Note: the PDK is modified. The flow below ran on ASAP7 with modified .lib files, in which the cells' delays, pin capacitances and power were randomly rescaled. The results are therefore not those of the original ASAP7. The other PDK files (.lef, .gds, wire RC) are unchanged.

<file path="config.mk">
export PLATFORM = asap7
export DESIGN_NAME = gray_conv_sequencer
export DESIGN_NICKNAME = d
export VERILOG_FILES = /design/src/rtl/gray_conv_pkg.sv /design/src/rtl/gray_input_sync.sv /design/src/rtl/gray_conv_sequencer.sv
export SDC_FILE = /design/constraint.sdc
export NUM_CORES = 1
export LEC_CHECK = 0
export ABC_CLOCK_PERIOD_IN_PS = 801
export BUFFER_PORTS_ARGS = -buffer_cell BUFx4_ASAP7_75t_R
export CAP_MARGIN = 20
export CORE_ASPECT_RATIO = 0.75
export CORE_UTILIZATION = 55
export CORNER = WC
export DETAILED_ROUTE_END_ITERATION = 6
export PLACE_DENSITY = 0.78
export SLEW_MARGIN = 10
export SYNTH_ARGS = -nofsm -noshare
export SYNTH_HDL_FRONTEND = slang
export SYNTH_SLANG_ARGS = --single-unit
export WC_NLDM_LIB_FILES = /design/modified/asap7sc7p5t_AO_RVT_SS_nldm_211120.lib /design/modified/asap7sc7p5t_INVBUF_RVT_SS_nldm_220122.lib /design/modified/asap7sc7p5t_OA_RVT_SS_nldm_211120.lib /design/modified/asap7sc7p5t_SIMPLE_RVT_SS_nldm_211120.lib /design/modified/asap7sc7p5t_SEQ_RVT_SS_nldm_220123.lib
</file>
<file path="constraint.sdc">
# times in ps, capacitances in fF
create_clock -name reloj -period 801 [get_ports reloj]
set_input_delay 240.3 -clock reloj [delete_from_list [all_inputs] [get_ports reloj]]
set_output_delay 240.3 -clock reloj [all_outputs]
set_load 2 [all_outputs]
</file>
<file path="src/rtl/gray_conv_pkg.sv">
// gray_conv_pkg: shared state encoding, default width and popcount helper for the Gray sequencer.
package gray_conv_pkg;

    localparam int GRAY_WIDTH = 4;

    typedef enum logic [2:0] {
        IDLE   = 3'd0,
        SETTLE = 3'd1,
        READ   = 3'd2,
        WAIT   = 3'd3,
        HOLD   = 3'd4
    } state_t;

    function automatic int unsigned gray_popcount(input logic [31:0] v);
        int unsigned n;
        n = 0;
        for (int i = 0; i < 32; i++) n += 32'(v[i]);
        return n;
    endfunction

endpackage

</file>
<file path="src/rtl/gray_input_sync.sv">
// gray_input_sync: 2-flop synchroniser plus stability counter; stable_done pulses once the
// synchronised code has held for SETTLE_CYCLES consecutive cycles while en is high.
module gray_input_sync #(
    parameter int WIDTH         = 4,
    parameter int SETTLE_CYCLES = 4
) (
    input  logic             reloj,
    input  logic             rst_n,
    input  logic [WIDTH-1:0] gray_in,
    input  logic             en,
    output logic [WIDTH-1:0] g_s,
    output logic             stable_done
);

    logic [WIDTH-1:0] s1_q, gs_q, gprev_q;
    logic [7:0]       cnt_q, cnt_d;
    logic             same;

    always_comb begin
        same        = gs_q == gprev_q;
        stable_done = en && same && cnt_q == 8'(SETTLE_CYCLES - 1);
        cnt_d       = (!en || !same || stable_done) ? 8'd0 : cnt_q + 8'd1;
    end

    always_ff @(posedge reloj or negedge rst_n) begin
        if (!rst_n) begin
            s1_q    <= '0;
            gs_q    <= '0;
            gprev_q <= '0;
            cnt_q   <= '0;
        end else begin
            s1_q    <= gray_in;
            gs_q    <= s1_q;
            gprev_q <= gs_q;
            cnt_q   <= cnt_d;
        end
    end

    assign g_s = gs_q;

endmodule

</file>
<file path="src/rtl/gray_conv_sequencer.sv">
// gray_conv_sequencer: settles a synchronised Gray input, strobes the converter and hands the
// binary result downstream on valid/ready. Define GRAY_STEP_CHECK_EN for the sticky step_err flag.
module gray_conv_sequencer
    import gray_conv_pkg::*;
#(
    parameter int WIDTH         = GRAY_WIDTH,
    parameter int SETTLE_CYCLES = 4,
    parameter int CONV_LAT      = 1
) (
    input  logic             reloj,
    input  logic             rst_n,
    input  logic [WIDTH-1:0] gray_in,
    output logic             conv_read,
    output logic [WIDTH-1:0] conv_gray,
    input  logic [WIDTH-1:0] conv_bin,
    output logic [WIDTH-1:0] bin_out,
    output logic             bin_valid,
    input  logic             bin_ready,
    output logic             busy,
    output logic             step_err
);

    state_t           state_q, state_d;
    logic [WIDTH-1:0] conv_gray_q, conv_gray_d, last_code_q, last_code_d, bin_out_q, bin_out_d;
    logic             bin_valid_q, bin_valid_d;
    logic [2:0]       lat_q, lat_d;
    logic [WIDTH-1:0] g_s;
    logic             stable_done;

    gray_input_sync #(.WIDTH(WIDTH), .SETTLE_CYCLES(SETTLE_CYCLES)) u_sync (
        .reloj      (reloj),
        .rst_n      (rst_n),
        .gray_in    (gray_in),
        .en         (state_q == SETTLE),
        .g_s        (g_s),
        .stable_done(stable_done)
    );

    always_comb begin
        state_d     = state_q;
        conv_gray_d = conv_gray_q;
        last_code_d = last_code_q;
        bin_out_d   = bin_out_q;
        bin_valid_d = bin_valid_q;
        lat_d       = lat_q;
        case (state_q)
            IDLE:   if (g_s != last_code_q) state_d = SETTLE;
            SETTLE: if (stable_done) begin
                conv_gray_d = g_s;
                last_code_d = g_s;
                state_d     = READ;
            end
            READ: begin
                lat_d = '0;
                if (CONV_LAT == 0) begin
                    bin_out_d   = conv_bin;
                    bin_valid_d = 1'b1;
                    state_d     = HOLD;
                end else begin
                    state_d = WAIT;
                end
            end
            WAIT: if (lat_q == 3'(CONV_LAT - 1)) begin
                bin_out_d   = conv_bin;
                bin_valid_d = 1'b1;
                state_d     = HOLD;
            end else begin
                lat_d = lat_q + 3'd1;
            end
            HOLD: if (bin_valid_q && bin_ready) begin
                bin_valid_d = 1'b0;
                state_d     = IDLE;
            end
            default: state_d = IDLE;
        endcase
    end

    // Reset lands in SETTLE so the code present at power-up is always converted once.
    always_ff @(posedge reloj or negedge rst_n) begin
        if (!rst_n) begin
            state_q     <= SETTLE;
            conv_gray_q <= '0;
            last_code_q <= '0;
            bin_out_q   <= '0;
            bin_valid_q <= 1'b0;
            lat_q       <= '0;
        end else begin
            state_q     <= state_d;
            conv_gray_q <= conv_gray_d;
            last_code_q <= last_code_d;
            bin_out_q   <= bin_out_d;
            bin_valid_q <= bin_valid_d;
            lat_q       <= lat_d;
        end
    end

`ifdef GRAY_STEP_CHECK_EN
    logic step_err_q, step_err_d, first_q, first_d;

    always_comb begin
        first_d    = first_q && !stable_done;
        step_err_d = step_err_q ||
                     (stable_done && !first_q && gray_popcount(32'(g_s ^ last_code_q)) > 1);
    end

    always_ff @(posedge reloj or negedge rst_n) begin
        if (!rst_n) begin
            step_err_q <= 1'b0;
            first_q    <= 1'b1;
        end else begin
            step_err_q <= step_err_d;
            first_q    <= first_d;
        end
    end

    assign step_err = step_err_q;
`else
    assign step_err = 1'b0;
`endif

    assign conv_read = state_q == READ;
    assign conv_gray = conv_gray_q;
    assign bin_out   = bin_out_q;
    assign bin_valid = bin_valid_q;
    assign busy      = state_q != IDLE;

endmodule
</file>
<file path="asap7_excerpts/config.mk">
# Excerpt of asap7/config.mk
# The design's config.mk overrides what is set with ?=.
export DONT_USE_CELLS          = *x1p*_ASAP7* *xp*_ASAP7*
export DONT_USE_CELLS          += SDF* ICG*
export PLACE_DENSITY ?= 0.60
export MIN_ROUTING_LAYER       ?= M2
export MIN_CLK_ROUTING_LAYER   ?= M4
export MAX_ROUTING_LAYER       ?= M7
</file>
<file path="asap7_excerpts/tech.lef">
# Excerpt of asap7/lef/asap7_tech_1x_201209.lef
LAYER M2
  TYPE ROUTING ;
  DIRECTION HORIZONTAL ;
  WIDTH 0.018 ;
  PITCH 0.045 0.036 ;
END M2
LAYER M3
  TYPE ROUTING ;
  DIRECTION VERTICAL ;
  PITCH 0.036 ;
  WIDTH 0.018 ;
END M3
LAYER M4
  TYPE ROUTING ;
  DIRECTION HORIZONTAL ;
  PITCH 0.048 ;
  WIDTH 0.024 ;
END M4
LAYER M5
  TYPE ROUTING ;
  DIRECTION VERTICAL ;
  PITCH 0.048 ;
  WIDTH 0.024 ;
END M5
LAYER M6
  TYPE ROUTING ;
  DIRECTION HORIZONTAL ;
  PITCH 0.064 ;
  WIDTH 0.032 ;
END M6
LAYER M7
  TYPE ROUTING ;
  DIRECTION VERTICAL ;
  PITCH 0.064 ;
  WIDTH 0.032 ;
  TYPE ROUTING ;
  DIRECTION VERTICAL ;
END M7
# Excerpt of asap7/lef/asap7sc7p5t_28_R_1x_220121a.lef
SITE asap7sc7p5t
  CLASS CORE ;
  SIZE 0.054 BY 0.270 ;
END asap7sc7p5t
</file>
<file path="asap7_excerpts/setRC.tcl">
# Excerpt of asap7/setRC.tcl
# kohm/um and fF/um, for estimates until the routed wires are extracted.
set_layer_rc -layer M2 -resistance 4.62311E-02 -capacitance 1.84542E-01
set_layer_rc -layer M3 -resistance 3.63251E-02 -capacitance 1.53955E-01
set_layer_rc -layer M4 -resistance 2.03083E-02 -capacitance 1.89434E-01
set_layer_rc -layer M5 -resistance 1.93005E-02 -capacitance 1.71593E-01
set_layer_rc -layer M6 -resistance 1.18619E-02 -capacitance 1.76146E-01
set_layer_rc -layer M7 -resistance 1.25311E-02 -capacitance 1.47030E-01
set_wire_rc -signal -resistance 3.23151E-02 -capacitance 1.73323E-01
set_wire_rc -clock -resistance 5.13971E-02 -capacitance 1.44549E-01
</file>
<file path="asap7_excerpts/modified/cells.lib">
/* modified .lib (not the original values) */
/* Excerpt of the modified library that the flow read. Cells: for some kinds of gate, the type with
   the most instances after synthesis. Some cells of the worst setup path after layout are included.
   Some of that path's arcs have their delay table, with only the index points near the path's slews
   and loads. The other tables are samples, cut to their first index points. All files have the
   units and conditions of the first. Other cells, attributes and tables are omitted. */
/* /design/modified/asap7sc7p5t_AO_RVT_SS_nldm_211120.lib (modified) */
library (asap7sc7p5t_AO_RVT_SS_nldm_211120) {
  delay_model : table_lookup;
  capacitive_load_unit (1,ff);
  leakage_power_unit : "1pW";
  time_unit : "1ps";
  voltage_unit : "1V";
  nom_voltage : 0.63;
  lu_table_template (delay_template_7x7_x1) {
    variable_1 : input_net_transition;
    variable_2 : total_output_net_capacitance;
  }
  cell (AO21x1_ASAP7_75t_R) {
    area : 0.08748;
    leakage_power () {
      value : 1005.21;
    }
    pin (Y) {
      direction : output;
      function : "(A1 * A2) + (B)";
      timing () {
        related_pin : "A1";
        timing_sense : positive_unate;
        timing_type : combinational;
        cell_rise (delay_template_7x7_x1) {
          index_1 ("5, 10, 20");
          index_2 ("0.72, 1.44, 2.88");
          values ( \
            "48.3249, 58.6081, 77.5538", \
            "50.7978, 61.0871, 80.0301", \
            "55.5808, 65.8029, 84.7522" \
          );
        }
      }
    }
    pin (A1) {
      direction : input;
      capacitance : 0.473346;
    }
    pin (A2) {
      direction : input;
      capacitance : 0.485992;
    }
    pin (B) {
      direction : input;
      capacitance : 0.48681;
    }
  }
}
/* /design/modified/asap7sc7p5t_INVBUF_RVT_SS_nldm_220122.lib (modified) */
library (asap7sc7p5t_INVBUF_RVT_SS_nldm_211120) {
  lu_table_template (delay_template_7x7_x1) {
    variable_1 : input_net_transition;
    variable_2 : total_output_net_capacitance;
  }
  cell (BUFx2_ASAP7_75t_R) {
    area : 0.0729;
    leakage_power () {
      value : 1395.57;
    }
    pin (Y) {
      direction : output;
      function : "A";
    }
    pin (A) {
      direction : input;
      capacitance : 0.471045;
    }
  }
  cell (BUFx4_ASAP7_75t_R) {
    area : 0.10206;
    pin (Y) {
      direction : output;
      function : "A";
      timing () {
        related_pin : "A";
        timing_sense : positive_unate;
        timing_type : combinational;
        cell_rise (delay_template_7x7_x1) {
          index_1 ("10, 20, 40, 80");
          index_2 ("2.88, 5.76, 11.52");
          values ( \
            "57.7987, 67.6259, 84.5269", \
            "63.7599, 73.5642, 90.445", \
            "76.3573, 86.1008, 102.974", \
            "98.0848, 108.035, 124.922" \
          );
        }
      }
    }
    pin (A) {
      direction : input;
      capacitance : 0.475588;
    }
  }
  cell (INVx1_ASAP7_75t_R) {
    area : 0.04374;
    leakage_power () {
      value : 608.156;
    }
    pin (Y) {
      direction : output;
      function : "!A";
      timing () {
        related_pin : "A";
        timing_sense : negative_unate;
        timing_type : combinational;
        cell_rise (delay_template_7x7_x1) {
          index_1 ("40, 80, 160, 320");
          index_2 ("1.44, 2.88, 5.76");
          values ( \
            "27.8992, 38.382, 57.5607", \
            "37.4416, 51.921, 73.36", \
            "49.7754, 70.0072, 100.07", \
            "65.7315, 93.1911, 135.533" \
          );
        }
      }
    }
    pin (A) {
      direction : input;
      capacitance : 0.567191;
    }
  }
}
/* /design/modified/asap7sc7p5t_OA_RVT_SS_nldm_211120.lib (modified) */
library (asap7sc7p5t_OA_RVT_SS_nldm_211120) {
  lu_table_template (delay_template_7x7_x1) {
    variable_1 : input_net_transition;
    variable_2 : total_output_net_capacitance;
  }
  power_lut_template (power_template_7x7_x1) {
    variable_1 : input_transition_time;
    variable_2 : total_output_net_capacitance;
  }
  cell (OA21x2_ASAP7_75t_R) {
    area : 0.10206;
    leakage_power () {
      value : 1297.75;
    }
    pin (Y) {
      direction : output;
      function : "(A1 * B) + (A2 * B)";
      timing () {
        related_pin : "A1";
        timing_sense : positive_unate;
        timing_type : combinational;
        cell_rise (delay_template_7x7_x1) {
          index_1 ("5, 10, 20");
          index_2 ("1.44, 2.88, 5.76");
          values ( \
            "40.7664, 48.5993, 62.2709", \
            "42.8333, 50.6771, 64.3531", \
            "47.4939, 55.3003, 68.9868" \
          );
        }
      }
      internal_power () {
        related_pin : "B";
        when : "(!A1 * A2)";
        rise_power (power_template_7x7_x1) {
          index_1 ("5, 10");
          index_2 ("1.44, 2.88, 5.76");
          values ( \
            "0.152796, 0.159508, 0.165762", \
            "0.150658, 0.157134, 0.163495" \
          );
        }
      }
    }
    pin (A1) {
      direction : input;
      capacitance : 0.446314;
    }
    pin (A2) {
      direction : input;
      capacitance : 0.472344;
    }
    pin (B) {
      direction : input;
      capacitance : 0.462499;
    }
  }
}
/* /design/modified/asap7sc7p5t_SIMPLE_RVT_SS_nldm_211120.lib (modified) */
library (asap7sc7p5t_SIMPLE_RVT_SS_nldm_211120) {
  lu_table_template (delay_template_7x7_x1) {
    variable_1 : input_net_transition;
    variable_2 : total_output_net_capacitance;
  }
  power_lut_template (power_template_7x7_x1) {
    variable_1 : input_transition_time;
    variable_2 : total_output_net_capacitance;
  }
  cell (AND3x1_ASAP7_75t_R) {
    area : 0.08748;
    leakage_power () {
      value : 904.68;
    }
    pin (Y) {
      direction : output;
      function : "(A * B * C)";
      timing () {
        related_pin : "B";
        timing_sense : positive_unate;
        timing_type : combinational;
        cell_rise (delay_template_7x7_x1) {
          index_1 ("40, 80, 160");
          index_2 ("0.72, 1.44");
          values ( \
            "56.3861, 64.2155", \
            "66.6291, 74.789", \
            "81.9086, 90.3625" \
          );
        }
      }
    }
    pin (A) {
      direction : input;
      capacitance : 0.504775;
    }
    pin (B) {
      direction : input;
      capacitance : 0.470242;
    }
    pin (C) {
      direction : input;
      capacitance : 0.469516;
    }
  }
  cell (NAND2x1_ASAP7_75t_R) {
    area : 0.08748;
    leakage_power () {
      value : 673.134;
    }
    pin (Y) {
      direction : output;
      function : "(!A) + (!B)";
      timing () {
        related_pin : "A";
        timing_sense : negative_unate;
        timing_type : combinational;
        cell_rise (delay_template_7x7_x1) {
          index_1 ("5, 10");
          index_2 ("0.72, 1.44");
          values ( \
            "27.3241, 35.9882", \
            "30.3255, 39.064" \
          );
        }
      }
    }
    pin (A) {
      direction : input;
      capacitance : 0.971144;
    }
    pin (B) {
      direction : input;
      capacitance : 0.970666;
    }
  }
  cell (NOR2x1_ASAP7_75t_R) {
    area : 0.08748;
    leakage_power () {
      value : 1149.65;
    }
    pin (Y) {
      direction : output;
      function : "(!A * !B)";
      timing () {
        related_pin : "A";
        timing_sense : negative_unate;
        timing_type : combinational;
        cell_rise (delay_template_7x7_x1) {
          index_1 ("5, 10, 20");
          index_2 ("0.72, 1.44, 2.88");
          values ( \
            "18.2676, 24.3592, 36.4095", \
            "20.4056, 26.5424, 38.6422", \
            "24.1069, 30.2896, 42.463" \
          );
        }
      }
    }
    pin (A) {
      direction : input;
      capacitance : 0.902597;
    }
    pin (B) {
      direction : input;
      capacitance : 0.917428;
    }
  }
  cell (OR3x1_ASAP7_75t_R) {
    area : 0.08748;
    leakage_power () {
      value : 1165.69;
    }
    pin (Y) {
      direction : output;
      function : "(A) + (B) + (C)";
      timing () {
        related_pin : "A";
        timing_sense : positive_unate;
        timing_type : combinational;
        cell_rise (delay_template_7x7_x1) {
          index_1 ("5, 10, 20");
          index_2 ("0.72, 1.44, 2.88");
          values ( \
            "25.9886, 32.5724, 45.1884", \
            "28.3446, 34.9608, 47.6362", \
            "33.0431, 39.6243, 52.1556" \
          );
        }
      }
    }
    pin (A) {
      direction : input;
      capacitance : 0.571146;
    }
    pin (B) {
      direction : input;
      capacitance : 0.531339;
    }
    pin (C) {
      direction : input;
      capacitance : 0.531881;
    }
  }
  cell (TIEHIx1_ASAP7_75t_R) {
    area : 0.04374;
    leakage_power () {
      value : 0.744823;
    }
    pin (H) {
      direction : output;
      function : "1";
    }
  }
  cell (XOR2x2_ASAP7_75t_R) {
    area : 0.16038;
    leakage_power () {
      value : 2172.41;
    }
    pin (Y) {
      direction : output;
      function : "(A * !B) + (!A * B)";
      timing () {
        related_pin : "A";
        timing_sense : positive_unate;
        timing_type : combinational;
        when : "!B";
        cell_rise (delay_template_7x7_x1) {
          index_1 ("5, 10");
          index_2 ("1.44, 2.88, 5.76");
          values ( \
            "51.8346, 61.4154, 77.923", \
            "54.1202, 63.6805, 80.1765" \
          );
        }
      }
      internal_power () {
        related_pin : "B";
        when : "!A";
        rise_power (power_template_7x7_x1) {
          index_1 ("5, 10");
          index_2 ("1.44, 2.88, 5.76");
          values ( \
            "0.154972, 0.159712, 0.165039", \
            "0.15402, 0.158569, 0.16394" \
          );
        }
      }
    }
    pin (A) {
      direction : input;
      capacitance : 0.720167;
    }
    pin (B) {
      direction : input;
      capacitance : 0.765983;
    }
  }
}
/* /design/modified/asap7sc7p5t_SEQ_RVT_SS_nldm_220123.lib (modified) */
library (asap7sc7p5t_SEQ_RVT_SS_nldm_220123) {
  lu_table_template (delay_template_7x7) {
    variable_1 : input_net_transition;
    variable_2 : total_output_net_capacitance;
  }
  power_lut_template (passive_power_template_7x1) {
    variable_1 : input_transition_time;
  }
  cell (DFFASRHQNx1_ASAP7_75t_R) {
    area : 0.37908;
    leakage_power () {
      value : 3724.08;
    }
    pin (QN) {
      direction : output;
      function : "IQN";
      timing () {
        related_pin : "CLK";
        timing_sense : non_unate;
        timing_type : rising_edge;
        cell_fall (delay_template_7x7) {
          index_1 ("40, 80");
          index_2 ("1.44, 2.88");
          values ( \
            "175.67, 200.117", \
            "194.68, 219.128" \
          );
        }
      }
    }
    pin (CLK) {
      direction : input;
      capacitance : 0.308127;
      internal_power () {
        when : "(!D * !RESETN * !SETN * !QN)";
        rise_power (passive_power_template_7x1) {
          index_1 ("5, 10");
          values ( \
            "0.233495, 0.231766" \
          );
        }
      }
    }
    pin (D) {
      direction : input;
      capacitance : 0.374746;
    }
    pin (RESETN) {
      direction : input;
      capacitance : 0.499858;
    }
    pin (SETN) {
      direction : input;
      capacitance : 0.728751;
    }
    ff (IQN,IQNN) {
      clear : "!SETN";
      clocked_on : "CLK";
      next_state : "!D";
      preset : "!RESETN";
    }
  }
}
</file>
The following results are with the modified .lib, not the original.
Yosys cells after proc, flatten, opt, wreduce, memory -nomap -nowiden --
Index checks and enable logic that the tools add are counted.
Storage, ports and cells: register bits 35, bits of input ports 11, output and inout port bits 12, logic and storage cells 51
Cells by class: add/subtract/negate cells 2, eq/ne operators 12, mux-type cells 11, reduce and logical (&&, ||, !) cells 17
Operators by type and width (count):
- 3-bit two-way mux | 5
- 3-bit case mux with 5 select lines | 1
- 2-bit != test, second input constant | 5
- 8-bit by 1-bit adder with 8-bit output, second input constant | 1
- 8-bit by 2-bit == test with 1-bit output, second input constant | 1
- 8-bit two-way mux | 1
- 3-bit by 2-bit == test with 1-bit output, second input constant | 2
- 3-bit logical NOT | 2
- 3-bit case mux with 2 select lines | 1
- 2-bit AND reduction | 3
- 4-bit == test | 1
- 4-bit != test | 1
- 4-bit AND reduction | 1
- 2-bit nonzero test | 2
- 3-bit by 1-bit adder with 3-bit output, second input constant | 1
- 3-bit by 1-bit == test with 1-bit output, second input constant | 1
- 3-bit == test, second input constant | 1
- 1-bit logical AND | 3
- 3-bit AND reduction | 1
- 3-bit nonzero test | 1
- 1-bit logical NOT | 2
- 1-bit logical OR | 2
- 1-bit two-way mux | 2
- 1-bit case mux with 2 select lines | 1

Depth between registers and ports, before layout --
word-level depth 5, gate-level depth with buffers 5, gate-level depth less buffers 4

Modules after synthesis --
Synthesis repeated with hierarchy kept, for this count alone.
Unflattened totals: cell total of the unflattened synthesis 151, area, all modules 23.736 µm²
By module, submodules not included:
- gray_conv_sequencer | instances 1, cells each 89, area each 12.276 µm², seq. area each 5.686 µm²
- gray_input_sync | instances 1, cells each 62, area each 11.460 µm², seq. area each 7.582 µm²

Least setup slack after synthesis --
No wires, ideal clock.
path type flip-flop to output port, start point reg state_q[1], end point out conv_read, arrival 360.6 ps, setup slack 200.1 ps, cell stages (with the launch flop) 4, path buffers 1, path through DFFASRHQNx1 INVx1 AND3x1 BUFx2
On the way: longest elaborated chain between the ends 1
RTL lines:
- from (decl) | RTL line gray_conv_sequencer.sv:23 | state_t state_q, state_d;
- from (signal assigned) | RTL line gray_conv_sequencer.sv:88 | state_q <= state_d;
- 3-bit by 2-bit == test with 1-bit output | RTL line gray_conv_sequencer.sv:121 | assign conv_read = state_q == READ;
- to (decl) | RTL line gray_conv_sequencer.sv:13 | output logic conv_read,
Every way passes these cells.

Final worst setup path --
Same ends and word-level chain as after synthesis.

The excerpt's cells in the synthesized netlist --
Cells by type:
- DFFASRHQNx1 | count 35, area of all instances 13.268 µm²
- INVx1 | count 26, area of all instances 1.137 µm²
- NAND2x1 | count 13, area of all instances 1.137 µm²
- OA21x2 | count 12, area of all instances 1.225 µm²
- AND3x1 | count 12, area of all instances 1.050 µm²
- XOR2x2 | count 8, area of all instances 1.283 µm²
- OR3x1 | count 7, area of all instances 0.612 µm²
- AO21x1 | count 2, area of all instances 0.175 µm²
- NOR2x1 | count 2, area of all instances 0.175 µm²
- BUFx2 | count 2, area of all instances 0.146 µm²
- TIEHIx1 | count 1, area of all instances 0.044 µm²
- other types (17) | count 32, area of all instances 4.141 µm²
- total | count 152, area of all instances 24.392 µm²

Worst setup path after layout, arc by arc --
Extracted parasitics: loads include the wires, and delays are computed at the effective capacitance, not at the whole load.
Launch: path type flip-flop to output port, launch clock arrival 125.3 ps
Arc by arc:
- DFFASRHQNx1 | timing arc CLK->QN, edge in and out rise->fall, wire delay to the input 0.0 ps, slew at the input 66.4 ps, fanout 4, output load 2.38 fF, cell delay 204.1 ps
- INVx1 | timing arc A->Y, edge in and out fall->rise, wire delay to the input 0.2 ps, slew at the input 95.5 ps, fanout 4, output load 2.76 fF, cell delay 54.1 ps
- AND3x1 | timing arc B->Y, edge in and out rise->rise, wire delay to the input 0.2 ps, slew at the input 65.9 ps, fanout 2, output load 1.22 fF, cell delay 68.6 ps
- BUFx4 | timing arc A->Y, edge in and out rise->rise, wire delay to the input 0.1 ps, slew at the input 39.6 ps, fanout 1, output load 2.19 fF, cell delay 73.7 ps
At the end point: arrival 526.5 ps, required time 560.7 ps, setup slack 34.2 ps

The following results are with the modified .lib, not the original.
==> impl_metrics.py <==
metrics = {
    "yosys": {
        "synth_common_cells": "35 x DFFASRHQNx1, 26 x INVx1, 13 x NAND2x1",
        "seq_area_frac_synth_pct": 54.4,
        "ys_ff_latch": 35,
        "synth_cell_types": 28,
        "yosysTopAreaCellShare_pct": 54.4,
        "post_synth.cell_area_avg_um2": 0.160,
        "synth_top_cell_by_area": "DFFASRHQNx1",
        "synthTopCellsByArea": "DFFASRHQNx1 54%, XOR2x2 5.3%, OA21x2 5.0%",
        "netlist_area_um2": 24.4,
        "syn_inst": 152,
        "async_reset_ff_share_pct": 100,
        "yosys_warnings": 1,
        "synth.most_common_cell": "DFFASRHQNx1",
        "synth_top_flop_cell": "DFFASRHQNx1",
    },
    "placement": {
        "dpl.hpwl_um": 278,
        "place_area_um2": 28.9,
        "gp_congestion": 0.542,
        "port_buffers": 21,
        "place_ws_ps": 157,
    },
    "critical_path": {
        "crit_path_start": "state_q[1]$_DFFE_PN0P_",
        "path_class": "register to output pin",
        "slowest_delay_ps": 204,
        "cp_slowest_cell": "DFFASRHQNx1",
        "timing.rr.start": "state_q[1]$_DFFE_PN0P_",
        "end_kind": "output pin",
        "crit_chain": "INVx1 > AND3x1 > BUFx4",
        "worstPathArrival_ps": 526,
        "start_kind": "register",
        "path_max_fanout": 4,
        "worstRegToRegCells": 4,
        "required_ps": 561,
    },
    "layout": {
        "post-route-util_pct": 69.1,
        "n_antenna_cell": 0,
        "drive_gt1_share_pct": 31.6,
        "fin_area_um2": 29.8,
        "syn2layout_area_growth_pct": 22.4,
        "fin_nets": 225,
    },
    "grt": {
        "grt-ovfl-total": 0,
        "grt_max_degree": 36,
        "grtUsageTotal_pct": 6.91,
        "grt_pass1_vias": 1509,
        "grt_pass1_wl_um": 646,
    },
    "timing": {
        "setup_viol": 0,
        "whs_ps": 106,
        "relSlewSlack_pct": 39.3,
        "min_period_ps": 767,
        "post-route-period-util_pct": 95.7,
        "worst_pin_slew_ps": 194,
        "fmax_mhz": 1300,
        "timing.final.max_slew_violations": 0,
        "fin_tns_setup_ps": 0,
        "hold_viol": 0,
        "finClkSkew_ps": 10.7,
        "grt_setup_unrepaired": "false",
        "timing.final.ws_setup_ps": 34.2,
    },
    "power": {
        "p_leak_uw": 0.240,
        "ir_drop_mv": 0.826,
        "power.density_nw_per_um2": 1860,
    },
    "die": {
        "die_y_um": 7.77,
        "fp.dieW_um": 9.69,
        "core_area_um2": 43.2,
        "initial_utilization_pct": 56.5,
        "ios": 23,
        "num_rows": 21,
        "die-area_um2": 75.3,
    },
    "drt": {
        "drtIter0Drc": 1,
        "routed_via_density": 5.95,
        "routed_wl_um": 377,
        "drtPass1Iterations": 3,
        "postRouteAntennaNets": 0,
        "wl_per_cell_um": 1.47,
        "post-route-drc-count": 0,
        "vias": 1529,
    },
    "clocking": {
        "cts_resized": 0,
        "clk_pin_slew_ps": 66,
        "insertion_delay_ps": 126,
        "cts_max_level": 2,
        "clkSinkCount": 35,
        "cts_buffers": 5,
        "cts_root_buffer": "BUFx2",
        "clock_path_buffers": 2,
        "cts_tree": "built",
    },
    "job": {
        "cap_viol_max_count": 0,
    },
    "outcome": {
        "run_status": "complete, no violations",
    },
    "min_path": {
        "hold_path.class": "input port to async pin",
    },
}
-- stage by stage --
step                instances  total power, µW
floorplan                 186             34.4
global placement          245             36.5
detailed placement        245             36.6
CTS                       255             56.1
global route              257             58.0
finish                    257             55.5
-- worst paths after layout --
| check | end | slack [ps] |
|---|---|---|
| max | conv_read | 34 |
| min in group reloj | u_sync.g_s[2]$_DFF_PN0_ | 108 |
| max reg2reg | bin_out[2]$_DFFE_PN0P_ | 172 |
| min | u_sync.s1_q[1]$_DFF_PN0_ | 106 |
| min reg2reg | u_sync.g_s[2]$_DFF_PN0_ | 108 |
| max in group asynchronous | state_q[0]$_DFFE_PN1P_ | 564 |
-- cell type report --
| class | count | area [µm²] |
|---|---|---|
| Clock inverter | 1 | 0.0729 |
| Timing Repair Buffer | 25 | 2.49 |
| Inverter | 26 | 1.14 |
| Multi-Input combinational cell | 85 | 9.52 |
| Tap cell | 42 | 1.22 |
| Clock buffer | 7 | 0.554 |
| Sequential cell | 35 | 13.3 |
| Fill cell | 221 | 13.3 |
| Tie cell | 36 | 1.57 |
-- critical path, delay by kind of cell, from the launching register on --
| kind | cells | cell delay [ps] |
|---|---|---|
| buffers and inverters | 2 | 128 |
| and+or+nand+nor | 1 | 69 |
| DFF | 1 | 204 |
-- logic make-up (layout without fill, tap and decap cells) --
group / Yosys count / in the layout / synth area share [%]
AO/OA/AOI/OAI: 20 / 20 / 9.62
XOR/XNOR: 12 / 12 / 7.89
buffers and inverters: 30 / 59 / 6.22
flip-flops: 35 / 35 / 54.4
other: 2 / 36 / 0.359
AND/OR/NAND/NOR: 53 / 53 / 21.5
-- timing repair --
item,CTS,global route
setup buffers,2,2
gates cloned,0,0
hold buffers,0,0
setup endpoints to repair,1,2
-- layer usage --
layer / vias to the layer above / global-route usage (%) / share of wire, % / wire length (µm)
M7: - / 0 / 0 / 0
M6: 0 / 0 / 0 / 0
M5: 0 / 3.22 / 4.5 / 17
M4: 21 / 3.03 / 8.8 / 33
M3: 80 / 13.8 / 50 / 189
M2: 848 / 14.1 / 36 / 136
M1: 580 / - / - / -
-- placed cells by master, fill, tap and decap left out, drive strengths merged, types with 2 or more instances in the layout --
cell type | synthesis | final
NOR2 | 2 | 2
AND5 | 2 | 2
OR2 | 3 | 3
TIEHI | 1 | 35
OAI21 | 2 | 2
DFFASRHQN | 35 | 35
OA21 | 12 | 12
XOR2 | 8 | 8
AND3 | 12 | 12
INV | 26 | 27
NAND2 | 13 | 13
AO21 | 2 | 2
AND2 | 4 | 4
OR5 | 3 | 3
XNOR2 | 4 | 4
BUF | 4 | 32
OR4 | 5 | 5
OR3 | 7 | 7
-- power by group --
part	switching, µW	internal, µW
logic	2.62	2.81
clock network	10.6	9.27
registers	0.699	29.3
-- registers in the layout, summed over array words and instances, names as in the netlist --
register,flops
u_sync.cnt_q,8
bin_out,4
lat_q,3
u_sync.g_s,4
last_code_q,4
u_sync.gprev_q,4
bin_valid,1
u_sync.s1_q,4
state_q,3
No activity file was read; power rests on OpenSTA's default activity.
